--- src/rtl/efi_pkg.sv ---
// Shared types and defaults for the EFI crank/cam decoding blocks.
package efi_pkg;

    typedef enum logic [1:0] {
        IDLE     = 2'd0,
        LEARN    = 2'd1,
        SEEK_GAP = 2'd2,
        SYNCED   = 2'd3
    } crank_state_t;

    localparam int TEETH_DEF    = 36;
    localparam int MISSING_DEF  = 1;
    localparam int PERIOD_W_DEF = 16;

    function automatic int idx_w(input int n);
        return (n > 1) ? $clog2(n) : 1;
    endfunction

endpackage

--- src/rtl/edge_sync.sv ---
// Two-flop synchroniser with a registered rising-edge strobe; strobe appears
// three clk cycles after the pin rises.
module edge_sync (
    input  logic clk,
    input  logic rst,
    input  logic din_i,
    output logic rise_o
);

    logic meta_q;
    logic sync_q;
    logic last_q;
    logic rise_q;

    always_ff @(posedge clk) begin
        if (rst) begin
            meta_q <= 1'b0;
            sync_q <= 1'b0;
            last_q <= 1'b0;
            rise_q <= 1'b0;
        end else begin
            meta_q <= din_i;
            sync_q <= meta_q;
            last_q <= sync_q;
            rise_q <= sync_q & ~last_q;
        end
    end

    assign rise_o = rise_q;

endmodule

--- src/rtl/crank_decoder.sv ---
// Missing-tooth crank wheel decoder: measures tooth periods, locks on the gap.
// Optional build macro CRANK_NOISE_FILTER_EN discards edges shorter than prev/4.
module crank_decoder
    import efi_pkg::*;
#(
    parameter int TEETH       = TEETH_DEF,
    parameter int MISSING     = MISSING_DEF,
    parameter int PERIOD_W    = PERIOD_W_DEF,
    parameter int STALL_TICKS = 50000
) (
    input  logic                       clk,
    input  logic                       rst,
    input  logic                       vrin,
    output logic                       synced,
    output logic [idx_w(TEETH)-1:0]    tooth_idx,
    output logic [PERIOD_W-1:0]        tooth_period,
    output logic                       tooth_strobe,
    output logic                       rev_pulse,
    output logic                       sync_err
);

    localparam int IW = idx_w(TEETH);
    localparam int GW = PERIOD_W + 3;
    localparam logic [IW-1:0]       LAST_IDX  = IW'(TEETH - MISSING - 1);
    localparam logic [PERIOD_W-1:0] STALL_CNT = PERIOD_W'(STALL_TICKS);
    localparam logic [GW-1:0]       GAP_MUL   = GW'(2 * MISSING + 1);

    crank_state_t        state_q, state_d;
    logic [PERIOD_W-1:0] cnt_q, cnt_d;
    logic [PERIOD_W-1:0] prev_q, prev_d;
    logic [PERIOD_W-1:0] period_q, period_d;
    logic [IW-1:0]       idx_q, idx_d;
    logic                synced_q, synced_d;
    logic                strobe_q, strobe_d;
    logic                rev_q, rev_d;
    logic                err_q, err_d;

    logic edge_raw;
    logic edge_ok;
    logic noise;
    logic is_gap;
    logic at_last;
    logic stall;

    edge_sync u_vr_sync (
        .clk    (clk),
        .rst    (rst),
        .din_i  (vrin),
        .rise_o (edge_raw)
    );

    // cnt_q holds the period of the edge being evaluated; 3 spare bits keep prev*5 exact
    assign is_gap  = ({2'b00, cnt_q, 1'b0} >= (GW'(prev_q) * GAP_MUL));
    assign at_last = (idx_q == LAST_IDX);
    assign stall   = (cnt_q >= STALL_CNT);

`ifdef CRANK_NOISE_FILTER_EN
    assign noise = ((state_q == SEEK_GAP) || (state_q == SYNCED)) &&
                   ({cnt_q, 2'b00} < {2'b00, prev_q});
`else
    assign noise = 1'b0;
`endif

    assign edge_ok = edge_raw & ~noise;

    always_ff @(posedge clk) begin
        if (rst) begin
            state_q  <= IDLE;
            cnt_q    <= '0;
            prev_q   <= '0;
            period_q <= '0;
            idx_q    <= '0;
            synced_q <= 1'b0;
            strobe_q <= 1'b0;
            rev_q    <= 1'b0;
            err_q    <= 1'b0;
        end else begin
            state_q  <= state_d;
            cnt_q    <= cnt_d;
            prev_q   <= prev_d;
            period_q <= period_d;
            idx_q    <= idx_d;
            synced_q <= synced_d;
            strobe_q <= strobe_d;
            rev_q    <= rev_d;
            err_q    <= err_d;
        end
    end

    always_comb begin
        state_d = state_q;
        if (edge_ok) begin
            case (state_q)
                IDLE:     state_d = LEARN;
                LEARN:    state_d = SEEK_GAP;
                SEEK_GAP: state_d = is_gap ? SYNCED : SEEK_GAP;
                SYNCED:   state_d = (is_gap == at_last) ? SYNCED : SEEK_GAP;
                default:  state_d = IDLE;
            endcase
        end else if (stall) begin
            state_d = IDLE;
        end
    end

    always_comb begin
        cnt_d    = (cnt_q == '1) ? cnt_q : cnt_q + 1'b1;
        prev_d   = prev_q;
        period_d = period_q;
        idx_d    = idx_q;
        strobe_d = 1'b0;
        rev_d    = 1'b0;
        err_d    = 1'b0;
        if (edge_ok) begin
            cnt_d = PERIOD_W'(1);
            case (state_q)
                LEARN: begin
                    strobe_d = 1'b1;
                    prev_d   = cnt_q;
                    period_d = cnt_q;
                end
                SEEK_GAP: begin
                    strobe_d = 1'b1;
                    if (is_gap) begin
                        idx_d = '0;
                    end else begin
                        prev_d   = cnt_q;
                        period_d = cnt_q;
                    end
                end
                SYNCED: begin
                    strobe_d = 1'b1;
                    if (at_last && is_gap) begin
                        idx_d = '0;
                        rev_d = 1'b1;
                    end else if (!at_last && !is_gap) begin
                        idx_d    = idx_q + 1'b1;
                        prev_d   = cnt_q;
                        period_d = cnt_q;
                    end else begin
                        // Gap where a tooth belongs, or tooth where the gap belongs
                        err_d  = 1'b1;
                        idx_d  = '0;
                        prev_d = cnt_q;
                        if (!is_gap) begin
                            period_d = cnt_q;
                        end
                    end
                end
                default: ;
            endcase
        end else if (stall) begin
            idx_d = '0;
        end
        synced_d = (state_d == SYNCED);
    end

    assign synced       = synced_q;
    assign tooth_idx    = idx_q;
    assign tooth_period = period_q;
    assign tooth_strobe = strobe_q;
    assign rev_pulse    = rev_q;
    assign sync_err     = err_q;

endmodule

--- config.mk ---
export PLATFORM = ihp-sg13g2
export DESIGN_NAME = crank_decoder
export DESIGN_NICKNAME = d
export VERILOG_FILES = /design/src/rtl/efi_pkg.sv /design/src/rtl/edge_sync.sv /design/src/rtl/crank_decoder.sv
export SDC_FILE = /design/constraint.sdc
export NUM_CORES = 1
export LEC_CHECK = 0
export BUFFER_PORTS_ARGS = -buffer_cell sg13g2_buf_2
export CORE_UTILIZATION = 62
export DETAILED_ROUTE_END_ITERATION = 8
export PLACE_DENSITY_LB_ADDON = 0.3
export SETUP_SLACK_MARGIN = 0.3
export SLEW_MARGIN = 40
export SYNTH_ARGS = -nofsm -noshare
export SYNTH_HDL_FRONTEND = slang
export SYNTH_HIERARCHICAL = 1
export SYNTH_SLANG_ARGS = --single-unit
export TNS_END_PERCENT = 50
--- constraint.sdc ---
create_clock -name clk -period 2.5 [get_ports clk]
set_input_delay 0 -clock clk [delete_from_list [all_inputs] [get_ports clk]]
set_output_delay 0 -clock clk [all_outputs]
set_load 0.02 [all_outputs]
==> impl_metrics.yaml, run 1 <==
status:
  outcome: "complete, but fails checks"
  violations: "max-fanout violations"
clocking:
  cts_root_buf: "buf_4"
  clkTransAtPathRegs_ns: 0.03
  cts_buffers: 17
  clkLatencyLatePin_ns: 0.32
  htree_levels: 4
  cts_max_path_buffers: 2
  cts_sinks: 64
  tritoncts: "done"
detailed_routing:
  routedWlPerCell_um: 21.6
  wl_um: 14200
  drt_iter0_drc: 221
  num_vias: 3959
  dr.pass1.iters: 4
  drc: 0
  antenna_left: 0
  vias_per_cell: 6.02
cells_and_area:
  fin_area_um2: 9160
  stdcell_count: 658
  drive_gt1_share_pct: 14.4
  finish.utilization_pct: 73.7
  fin_nets: 663
  n_antenna_cell: 0
  nFillCells: 562
  syn_to_final_growth_pct: 14.0
critical_path:
  cpMostUsedCell: "buf_2"
  cpMaxStageDelayCell: "dfrbpq_2"
  path_class: "reg2reg"
  cp.arrival_ns: 2.46
  slowest_delay_ns: 0.21
  cp-start-kind: "flop"
  cp-end-kind: "flop"
  crit_chain: "buf_8 -> buf_1 -> nor3_1 -> a21oi_2 -> buf_2 -> mux2_1 -> xnor2_1 -> nor2_1 -> o21ai_1 -> and3_2 -> o21ai_1 -> a221oi_1 -> buf_2 -> buf_2 -> mux2_1 -> and2_1"
  path_delay_family: "buffers and inverters"
  crit_required_ns: 2.71
  crit_fanout: 7
  cp_num_buf_inv: 5
timing:
  timing.setup.tns_ns: 0
  finalCritPeriodShare_pct: 89.9
  finalHoldViolCount: 0
  setup_slack_ns: 0.253
  tightestPinTransition_ns: 0.311
  fin_crit_ns: 2.25
  drv_fanout: 1
  rsz0062_at_grt: "true"
  fin_worst_skew_ns: 0.00395
  max-slew-margin-rel_pct: 87.6
  setup_violations: 0
  finalHoldWorstSlack_ns: 0.233
  clock.fmax_mhz: 445
  slew_violations: 0
power:
  internal_power_mw: 1.89
  power.total_mw: 2.19
  power_frac_seq_pct: 63.7
  ir_drop_uv: 3380
  switching_power_uw: 306
  comb_power_share_pct: 2.0
  leakagePower_nw: 260
  p_per_area_nw_per_um2: 240
  pwr-share-clk_pct: 34.3
  swShare_pct: 13.9
placed_design:
  post-dp-hpwl_um: 10500
  gp_congestion: 0.481
  place_area_um2: 8310
  pre_cts_slack_ns: 0.0394
  port_buffers: 28
  placedCellCount: 619
floorplan:
  ioPinCount: 29
  num_rows: 29
  coreArea_um2: 12400
  die_w_um: 149
  nWellTaps: 0
  floorplan.initialDensity_pct: 64.7
  dieArea_um2: 22200
  die_h_um: 149
synth:
  yosysSeqAreaShare_pct: 39.0
  synth_cells: 530
  synthesis.area_um2: 8030
  avgSynthCellArea_um2: 15.2
  ys_warn_count: 4
  synth_cell_types: 39
  ys_ff_latch: 64
grt:
  overflow: 0
  grt_pass1_vias: 3717
  grt_max_degree: 17
  grt_pass1_wl_um: 22600
  antenna_found_initial: 0
  grt_usage_pct: 8.79
run:
  drv_cap: 0
worst_hold_path:
  min_path_type: "reg2reg"
-- cells in the mapped netlist --
| cell | instances | area (µm²) |
|---|---|---|
| mux2_1 | 20 | 363 |
| nand3b_1 | 4 | 50.8 |
| or2_1 | 10 | 90.7 |
| dfrbpq_1 | 64 | 3140 |
| nor2b_2 | 1 | 12.7 |
| a221oi_1 | 7 | 102 |
| a21o_1 | 14 | 178 |
| nand2_1 | 42 | 305 |
| and3_2 | 1 | 12.7 |
| buf_16 | 2 | 90.7 |
| and2_1 | 25 | 227 |
| or3_1 | 2 | 25.4 |
| nand2_2 | 1 | 10.9 |
| nor2b_1 | 10 | 90.7 |
| nor2_2 | 2 | 21.8 |
| o21ai_1 | 38 | 345 |
| xor2_1 | 8 | 116 |
| buf_8 | 19 | 448 |
| dlygate4sd2_1 | 1 | 14.5 |
| and4_1 | 4 | 58.1 |
| and2_2 | 1 | 10.9 |
| a21oi_1 | 37 | 336 |
| tiehi | 2 | 14.5 |
| buf_1 | 18 | 131 |
| inv_1 | 29 | 158 |
| and3_1 | 3 | 38.1 |
| nand3_1 | 20 | 181 |
| nor2_1 | 43 | 312 |
| nand2b_1 | 21 | 191 |
| nor3_1 | 18 | 163 |
| buf_4 | 7 | 102 |
| xnor2_1 | 22 | 319 |
| nor4_1 | 7 | 76.2 |
| a21oi_2 | 1 | 14.5 |
| buf_2 | 4 | 36.3 |
| or4_1 | 2 | 29.0 |
| a21o_2 | 2 | 29.0 |
| nand4_1 | 7 | 76.2 |
| a22oi_1 | 11 | 119 |
-- repair_timing --
action | 4_1_cts | 5_1_grt
cloned | 0 | 0
setup buffers | 7 | 12
hold buffers | 3 | 0
setup endpoints to repair | 42 | 41
gates resized for setup | 27 | 19
endpoints found under the hold margin | 4 | 0
pin swaps | 11 | 17
-- area by class of cell --
type                       count  area, µm²  share of cell area (%)
sequential                    64       3150                    34.4
timing repair buffer         100       1050                    11.4
inverter                      29        158                    1.72
multi-input combinational    384       3950                    43.1
tie                           64        464                    5.07
clock buffer                  17        392                    4.28
-- flip-flops by register name (all words and copies together), names as in the netlist --
signal	flops
u_vr_sync/meta_q	1
tooth_strobe	1
u_vr_sync/sync_q	1
tooth_period	16
synced	1
prev_q	16
rev_pulse	1
u_vr_sync/rise_o	1
sync_err	1
state_q	2
tooth_idx	6
u_vr_sync/last_q	1
cnt_q	16
-- worst register-to-register path, delay by kind of cell (launching register included) --
family,cells,stage delay (ns)
muxes,2,0.30
AOI/OAI and AO/OA,4,0.46
xor gates and xnor gates,1,0.12
DFF,1,0.21
buffers and inverters,5,0.54
and+or+nand+nor,4,0.50
-- final timing paths --
path,end,slack [ns],start,cells after the start
setup / recovery,prev_q[8]$_SDFFE_PP0P_,0.25,prev_q[10]$_SDFFE_PP0P_,16
setup reg to reg,prev_q[8]$_SDFFE_PP0P_,0.25,prev_q[10]$_SDFFE_PP0P_,16
hold reg to reg,u_vr_sync/rise_o$_SDFF_PP0_,0.23,u_vr_sync/last_q$_SDFF_PP0_,1
hold / removal,u_vr_sync/rise_o$_SDFF_PP0_,0.23,u_vr_sync/last_q$_SDFF_PP0_,1
-- cell families after synthesis --
kind of cell,after synthesis,synth area share [%]
and+or+nand+nor,224,24.7
AOI/OAI and AO/OA,110,14.0
buffers and inverters,80,12.2
DFF,64,39.0
xor gates and xnor gates,30,5.42
muxes,20,4.52
other,2,0.181
-- per-layer routing --
metal | track usage (%) | wire, µm | up-vias
Metal5 | 0 | 17 | -
Metal1 | - | - | 2024
Metal2 | 23.3 | 7550 | 1745
Metal4 | 0.208 | 920 | 4
Metal3 | 12.9 | 5730 | 186
-- power by group through the flow --
| stage | combinational, mW | clock (mW) | sequential [mW] |
|---|---|---|---|
| finish | 0.0440 | 0.752 | 1.40 |
| global route | 0.0496 | 0.808 | 1.40 |
| CTS | 0.0412 | 0.763 | 1.40 |
| detailed placement | 0.0379 | 0 | 1.41 |
| global placement | 0.0367 | 0 | 1.41 |
| floorplan | 0.0333 | 0 | 1.41 |
-- placed cells by master (no fill, tap or decap), types with 2 or more instances in the layout --
cell type,count
nand2_1,42
a21o_1,14
a221oi_1,7
and2_1,25
buf_4,2
nand4_1,7
nand3b_1,4
or2_1,10
buf_1,43
nor3_1,17
nor2_2,2
inv_1,29
o21ai_1,38
dfrbpq_1,55
or3_1,2
a22oi_1,11
and4_1,3
xnor2_1,22
tiehi,64
nor2b_1,10
buf_8,29
nand3_1,20
or4_1,2
nor4_1,5
buf_2,40
a21oi_2,3
mux2_1,20
nand2b_1,21
nor2_1,43
a21oi_1,35
a21o_2,2
and3_1,3
xor2_1,8
dfrbpq_2,9
dlygate4sd3_1,3
nor4_2,2
No activity file was read; power rests on OpenSTA's default activity.
==> run 2, diff against run 1 <==
--- a/config.mk
+++ b/config.mk
@@ -6,13 +6,12 @@
 export NUM_CORES = 1
 export LEC_CHECK = 0
 export BUFFER_PORTS_ARGS = -buffer_cell sg13g2_buf_2
-export CORE_UTILIZATION = 62
+export CORE_UTILIZATION = 61
 export DETAILED_ROUTE_END_ITERATION = 8
 export PLACE_DENSITY_LB_ADDON = 0.3
 export SETUP_SLACK_MARGIN = 0.3
-export SLEW_MARGIN = 40
+export SLEW_MARGIN = 20
 export SYNTH_ARGS = -nofsm -noshare
 export SYNTH_HDL_FRONTEND = slang
-export SYNTH_HIERARCHICAL = 1
 export SYNTH_SLANG_ARGS = --single-unit
 export TNS_END_PERCENT = 50
==> constraint.sdc (replaced) <==
create_clock -name clk -period 2.4 [get_ports clk]
set_input_delay 0 -clock clk [delete_from_list [all_inputs] [get_ports clk]]
set_output_delay 0 -clock clk [all_outputs]
set_load 0.02 [all_outputs]
==> impl_metrics.yaml, run 2 <==
critical_path:
  crit_required_ns: 2.61
  crit_chain: "a21o_1 -> a22oi_1 -> a22oi_1 -> buf_2 -> o21ai_1 -> nand4_1 -> buf_1 -> mux2_1 -> a21o_1 -> a21o_1 -> or4_2 -> nand2_2 -> o21ai_1 -> buf_8 -> buf_8 -> mux2_1"
  cp-start-kind: "flop"
  cp-end-kind: "flop"
  cpMaxStageDelayCell: "or4_2"
  crit_fanout: 8
  path_class: "reg2reg"
  slowest_delay_ns: 0.27
  path_delay_family: "compound AO/OA/AOI/OAI gates"
  cp.arrival_ns: 2.55
  cp_num_buf_inv: 4
  cpMostUsedCell: "a21o_1"
grt:
  grt_pass1_vias: 3803
  overflow: 0
  grt_pass1_wl_um: 23500
  grt_usage_pct: 9.37
  grt_max_degree: 17
  antenna_found_initial: 0
power:
  ir_drop_uv: 5520
  leakagePower_nw: 251
  p_per_area_nw_per_um2: 249
run:
  drv_cap: 0
clocking:
  tritoncts: "done"
  clkLatencyLatePin_ns: 0.33
  clkTransAtPathRegs_ns: 0.03
  htree_levels: 4
  cts_root_buf: "buf_4"
  cts_max_path_buffers: 2
  cts_buffers: 17
  cts_sinks: 64
status:
  violations: "max-fanout violations"
  outcome: "complete, but fails checks"
synth:
  synth.top_cells.by_count: "dfrbpq_1 (64), nor2_1 (56), mux2_1 (38), nor2b_1 (38), nand2_1 (36)"
  ys_warn_count: 1
  synth_top_area_cell: "dfrbpq_1"
  avgSynthCellArea_um2: 15.2
  synthesis.area_um2: 7830
  synth.most_common_cell: "dfrbpq_1"
  ys.flop_type: "dfrbpq_1"
  ys_ff_latch: 64
  synth_top_area_share_pct: 40.1
  synth_cells: 514
  synth_area_leaders: "dfrbpq_1 (40%), mux2_1 (8.8%), nor2_1 (5.2%)"
  synth_cell_types: 37
  yosysSeqAreaShare_pct: 40.1
cells_and_area:
  syn_to_final_growth_pct: 17.9
  drive_gt1_share_pct: 13.0
  multi_input_area_um2: 4110
  most-common-layout-cells: "tiehi (64), dfrbpq_1 (58), nor2_1 (54), buf_1 (52)"
  n_antenna_cell: 0
  layout_commonest_cell: "tiehi"
  fin_area_um2: 9230
  nFillCells: 547
  fin_nets: 658
  stdcell_count: 653
  seq_area_um2: 3150
floorplan:
  floorplan.initialDensity_pct: 63.3
  coreArea_um2: 12400
  nWellTaps: 0
  die_w_um: 148
  num_rows: 29
  dieArea_um2: 22000
  ioPinCount: 29
  die_h_um: 148
timing:
  finalHoldViolCount: 0
  finalCritPeriodShare_pct: 97.4
  rsz0062_at_grt: "true"
  max-slew-margin-rel_pct: 85.9
  drv_fanout: 1
  setup_violations: 0
  slew_violations: 0
  fin_worst_skew_ns: 0.00534
  tightestPinTransition_ns: 0.353
  fin_crit_ns: 2.34
  clock.fmax_mhz: 428
detailed_routing:
  routedWlPerCell_um: 22.6
  drt_iter0_drc: 272
  num_vias: 3948
  wl_um: 14700
  antenna_left: 0
  drc: 0
  dr.pass1.iters: 5
  vias_per_cell: 6.05
placed_design:
  placedCellCount: 602
  gp_congestion: 0.488
  port_buffers: 28
  post-dp-hpwl_um: 10800
  place_area_um2: 8410
worst_hold_path:
  min_path_type: "in2reg"
## run 2: changes by cell type after synthesis, moves of 4 or more
cell,previous run,this run
nor2b_1,10,38
a21oi_1,37,19
mux2_1,20,38
buf_8,19,4
a21o_1,14,28
and2_1,25,12
nor2_1,43,56
o21ai_1,38,27
nor3_1,18,8
nand2b_1,21,13
nand2_1,42,36
buf_1,18,23
xnor2_1,22,18
## run 2: worst paths after layout
| path | slack [ns] | from | endpoint | cells past startpoint |
|---|---|---|---|---|
| max | 0.06 | prev_q[2]$_SDFFE_PP0P_ | prev_q[3]$_SDFFE_PP0P_ | 16 |
| min | 0.22 | vrin | u_vr_sync.meta_q$_SDFF_PP0_ | 3 |
| max reg2reg | 0.06 | prev_q[2]$_SDFFE_PP0P_ | prev_q[3]$_SDFFE_PP0P_ | 16 |
| min reg2reg | 0.23 | u_vr_sync.last_q$_SDFF_PP0_ | u_vr_sync.rise_o$_SDFF_PP0_ | 1 |
## run 2: worst register-to-register path: cells and delay by family, from the launching register on
kind | cells | stage delay [ns]
multiplexers | 2 | 0.26
buffers and inverters | 4 | 0.44
flip-flops | 1 | 0.21
AND/OR/NAND/NOR | 3 | 0.51
AO/OA/AOI/OAI | 7 | 0.83
## run 2: what timing repair did
action | in CTS | in global routing
hold buffers | 2 | 0
pin swaps | 17 | 29
endpoints found under the setup margin | 42 | 48
gates resized for setup | 20 | 10
hold endpoints to repair | 5 | 0
setup buffers | 18 | 14
## run 2: per-layer routing
layer | GRT usage (%) | routed length [µm] | vias up
Metal5 | 0 | 21 | -
Metal4 | 0.483 | 917 | 5
Metal3 | 13.5 | 5860 | 176
Metal2 | 24.9 | 7940 | 1758
Metal1 | - | - | 2009
## run 2: power breakdown
group	total, mW	switching, mW	internal, mW
Clock	0.790	0.289	0.501
Combinational	0.0499	0.0350	0.0148
Sequential	1.46	0.00506	1.45
## run 2: area by class of cell
type / count / area share (%)
clock buffer: 17 / 4.25
timing repair buffer: 99 / 10.4
tie: 64 / 5.03
inverter: 28 / 1.69
sequential: 64 / 34.1
multi-input combinational: 381 / 44.6
## run 2: kinds of logic after synthesis
family / count (synthesis) / synth area share, %
AO/OA/AOI/OAI: 95 / 13.2
flip-flops: 64 / 40.1
XOR/XNOR: 25 / 4.64
multiplexers: 38 / 8.81
buffers and inverters: 68 / 7.91
AND/OR/NAND/NOR: 223 / 25.3
other: 1 / 0.0927
## run 2: stage by stage
stage / setup WS [ns] / hold slack, ns / power [mW] / util, % / setup TNS [ns]
global route: -0.0427 / 0.212 / 2.36 / 74.6 / -0.889
finish: 0.0614 / 0.224 / 2.30 / 74.6 / 0
floorplan: 0.309 / 0.0901 / 1.50 / - / 0
detailed placement: -0.0314 / 0.157 / 1.51 / 68.0 / -0.234
global placement: 0.0845 / 0.154 / 1.51 / 68.0 / 0
CTS: 0.131 / 0.191 / 2.30 / 73.5 / 0
==> run 3, diff against run 2 <==
--- a/config.mk
+++ b/config.mk
@@ -5,9 +5,9 @@
 export SDC_FILE = /design/constraint.sdc
 export NUM_CORES = 1
 export LEC_CHECK = 0
-export BUFFER_PORTS_ARGS = -buffer_cell sg13g2_buf_2
-export CORE_UTILIZATION = 61
+export CORE_UTILIZATION = 64
 export DETAILED_ROUTE_END_ITERATION = 8
+export DONT_BUFFER_PORTS = 1
 export PLACE_DENSITY_LB_ADDON = 0.3
 export SETUP_SLACK_MARGIN = 0.3
 export SLEW_MARGIN = 20
==> impl_metrics.yaml, run 3 (synthesis gave the netlist of run 2 again) <==
status:
  outcome: "complete, but fails checks"
  violations: "max-fanout violations, negative setup slack"
clocking:
  tritoncts: "done"
  cts_max_path_buffers: 2
  clkTransAtPathRegs_ns: 0.04
  cts_sinks: 64
  cts_buffers: 17
  htree_levels: 4
  clkLatencyLatePin_ns: 0.35
  cts_root_buf: "buf_4"
placed_design:
  placedCellCount: 561
  place_area_um2: 8020
  port_buffers: 0
  post-dp-hpwl_um: 10300
  gp_congestion: 0.485
timing:
  finalCritPeriodShare_pct: 104
  rsz0062_at_grt: "true"
  setup_slack_ns: -0.107
  fin_worst_skew_ns: 0.0140
  setup_violations: 36
  clock.fmax_mhz: 399
  finalHoldViolCount: 0
  tightestPinTransition_ns: 0.385
  fin_crit_ns: 2.51
  slew_violations: 0
  drv_fanout: 1
  max-slew-margin-rel_pct: 84.6
  timing.setup.tns_ns: -2.33
grt:
  overflow: 0
  grt_usage_pct: 13.1
  grt_pass1_vias: 4386
  grt_max_degree: 57
  antenna_found_initial: 0
  grt_pass1_wl_um: 31300
floorplan:
  die_w_um: 146
  ioPinCount: 29
  coreArea_um2: 11600
  num_rows: 28
  floorplan.initialDensity_pct: 67.3
  dieArea_um2: 21200
  nWellTaps: 0
  die_h_um: 146
detailed_routing:
  dr.pass1.iters: 5
  metal4_length_um: 4220
  drt_iter0_drc: 678
  vias_per_cell: 7.47
  antenna_left: 0
  num_vias: 5078
  wl_metal2_um: 10600
  drc: 0
  routedWlPerCell_um: 34.9
  metal3_wirelength_um: 8680
  wl_um: 23800
power:
  leakagePower_nw: 208
  ir_drop_uv: 3420
  p_per_area_nw_per_um2: 237
  power.total_mw: 2.36
cells_and_area:
  fin_area_um2: 9950
  drive_gt1_share_pct: 10.6
  layout_commonest_cell: "tiehi"
  fin_nets: 685
  syn_to_final_growth_pct: 27.1
  finish.utilization_pct: 85.5
  most-common-layout-cells: "tiehi (64), dlygate4sd3_1 (56), nor2_1 (54), dfrbpq_1 (54), buf_1 (46)"
  n_antenna_cell: 0
  stdcell_count: 680
critical_path:
  cp_num_buf_inv: 5
  cpMostUsedCell: "buf_1"
  path_delay_family: "compound AO/OA/AOI/OAI gates"
  path_class: "reg2reg"
  crit_fanout: 8
  crit_required_ns: 2.62
  cp-start-kind: "flop"
  cp-end-kind: "flop"
  slowest_delay_ns: 0.22
  crit_chain: "buf_1 -> a21o_1 -> a22oi_1 -> buf_1 -> buf_1 -> buf_1 -> nand2_1 -> xnor2_1 -> o21ai_1 -> or4_1 -> a22oi_1 -> nor4_2 -> or4_2 -> nand2_2 -> o21ai_1 -> buf_4 -> mux2_1"
  cpMaxStageDelayCell: "dfrbpq_2"
  cp.arrival_ns: 2.73
worst_hold_path:
  min_path_type: "in2reg"
run:
  drv_cap: 0
==> run 3: cell count changes in the layout (fill, tap and decap cells not counted), sizes merged <==
cell,change
dlygate4sd3,+54
buf,-27
==> run 3: layer usage <==
| layer | vias up | track usage, % | share of wire [%] |
|---|---|---|---|
| Metal1 | 2063 | - | - |
| Metal2 | 2367 | 36.5 | 45 |
| Metal3 | 605 | 17.1 | 37 |
| Metal4 | 43 | 1.63 | 18 |
| Metal5 | - | 0 | 0.98 |
==> run 3: report_power, final <==
| part | switching [mW] | total [mW] | internal [mW] |
|---|---|---|---|
| sequential | 0.00688 | 1.46 | 1.45 |
| combinational | 0.0364 | 0.0556 | 0.0191 |
| clock | 0.340 | 0.843 | 0.503 |
==> run 3: stage by stage <==
stage,hold slack (ns),setup slack [ns]
after floorplan,0.0901,0.309
after global placement,0.0741,0.0611
after detailed placement,0.0759,-0.0367
after CTS,-0.239,0.229
after global routing,0.0938,-0.215
final,0.105,-0.107
==> run 3: timing repair <==
action	CTS	global route
hold buffers	55	1
resized for setup	32	16
pin swaps	37	26
hold endpoints to repair	50	3
gates cloned	0	0
setup buffers	33	13
endpoints found under the setup margin	42	49
==> run 3: area by class of cell <==
| class | count | area, µm² |
|---|---|---|
| multi-input cells | 381 | 4150 |
| flip-flops and latches | 64 | 3150 |
| fillers | 289 | 1690 |
| repair buffers | 126 | 1630 |
| tie cells | 64 | 464 |
| clock buffers | 17 | 392 |
| inverters | 28 | 156 |
==> run 3: final timing paths <==
check	from	end	slack, ns	cells after the start
max	prev_q[4]$_SDFFE_PP0P_	prev_q[0]$_SDFFE_PP0P_	-0.11	17
min reg2reg	u_vr_sync.last_q$_SDFF_PP0_	u_vr_sync.rise_o$_SDFF_PP0_	0.25	1
min	rst	cnt_q[0]$_SDFFE_PP0P_	0.10	2
max reg2reg	prev_q[4]$_SDFFE_PP0P_	prev_q[0]$_SDFFE_PP0P_	-0.11	17
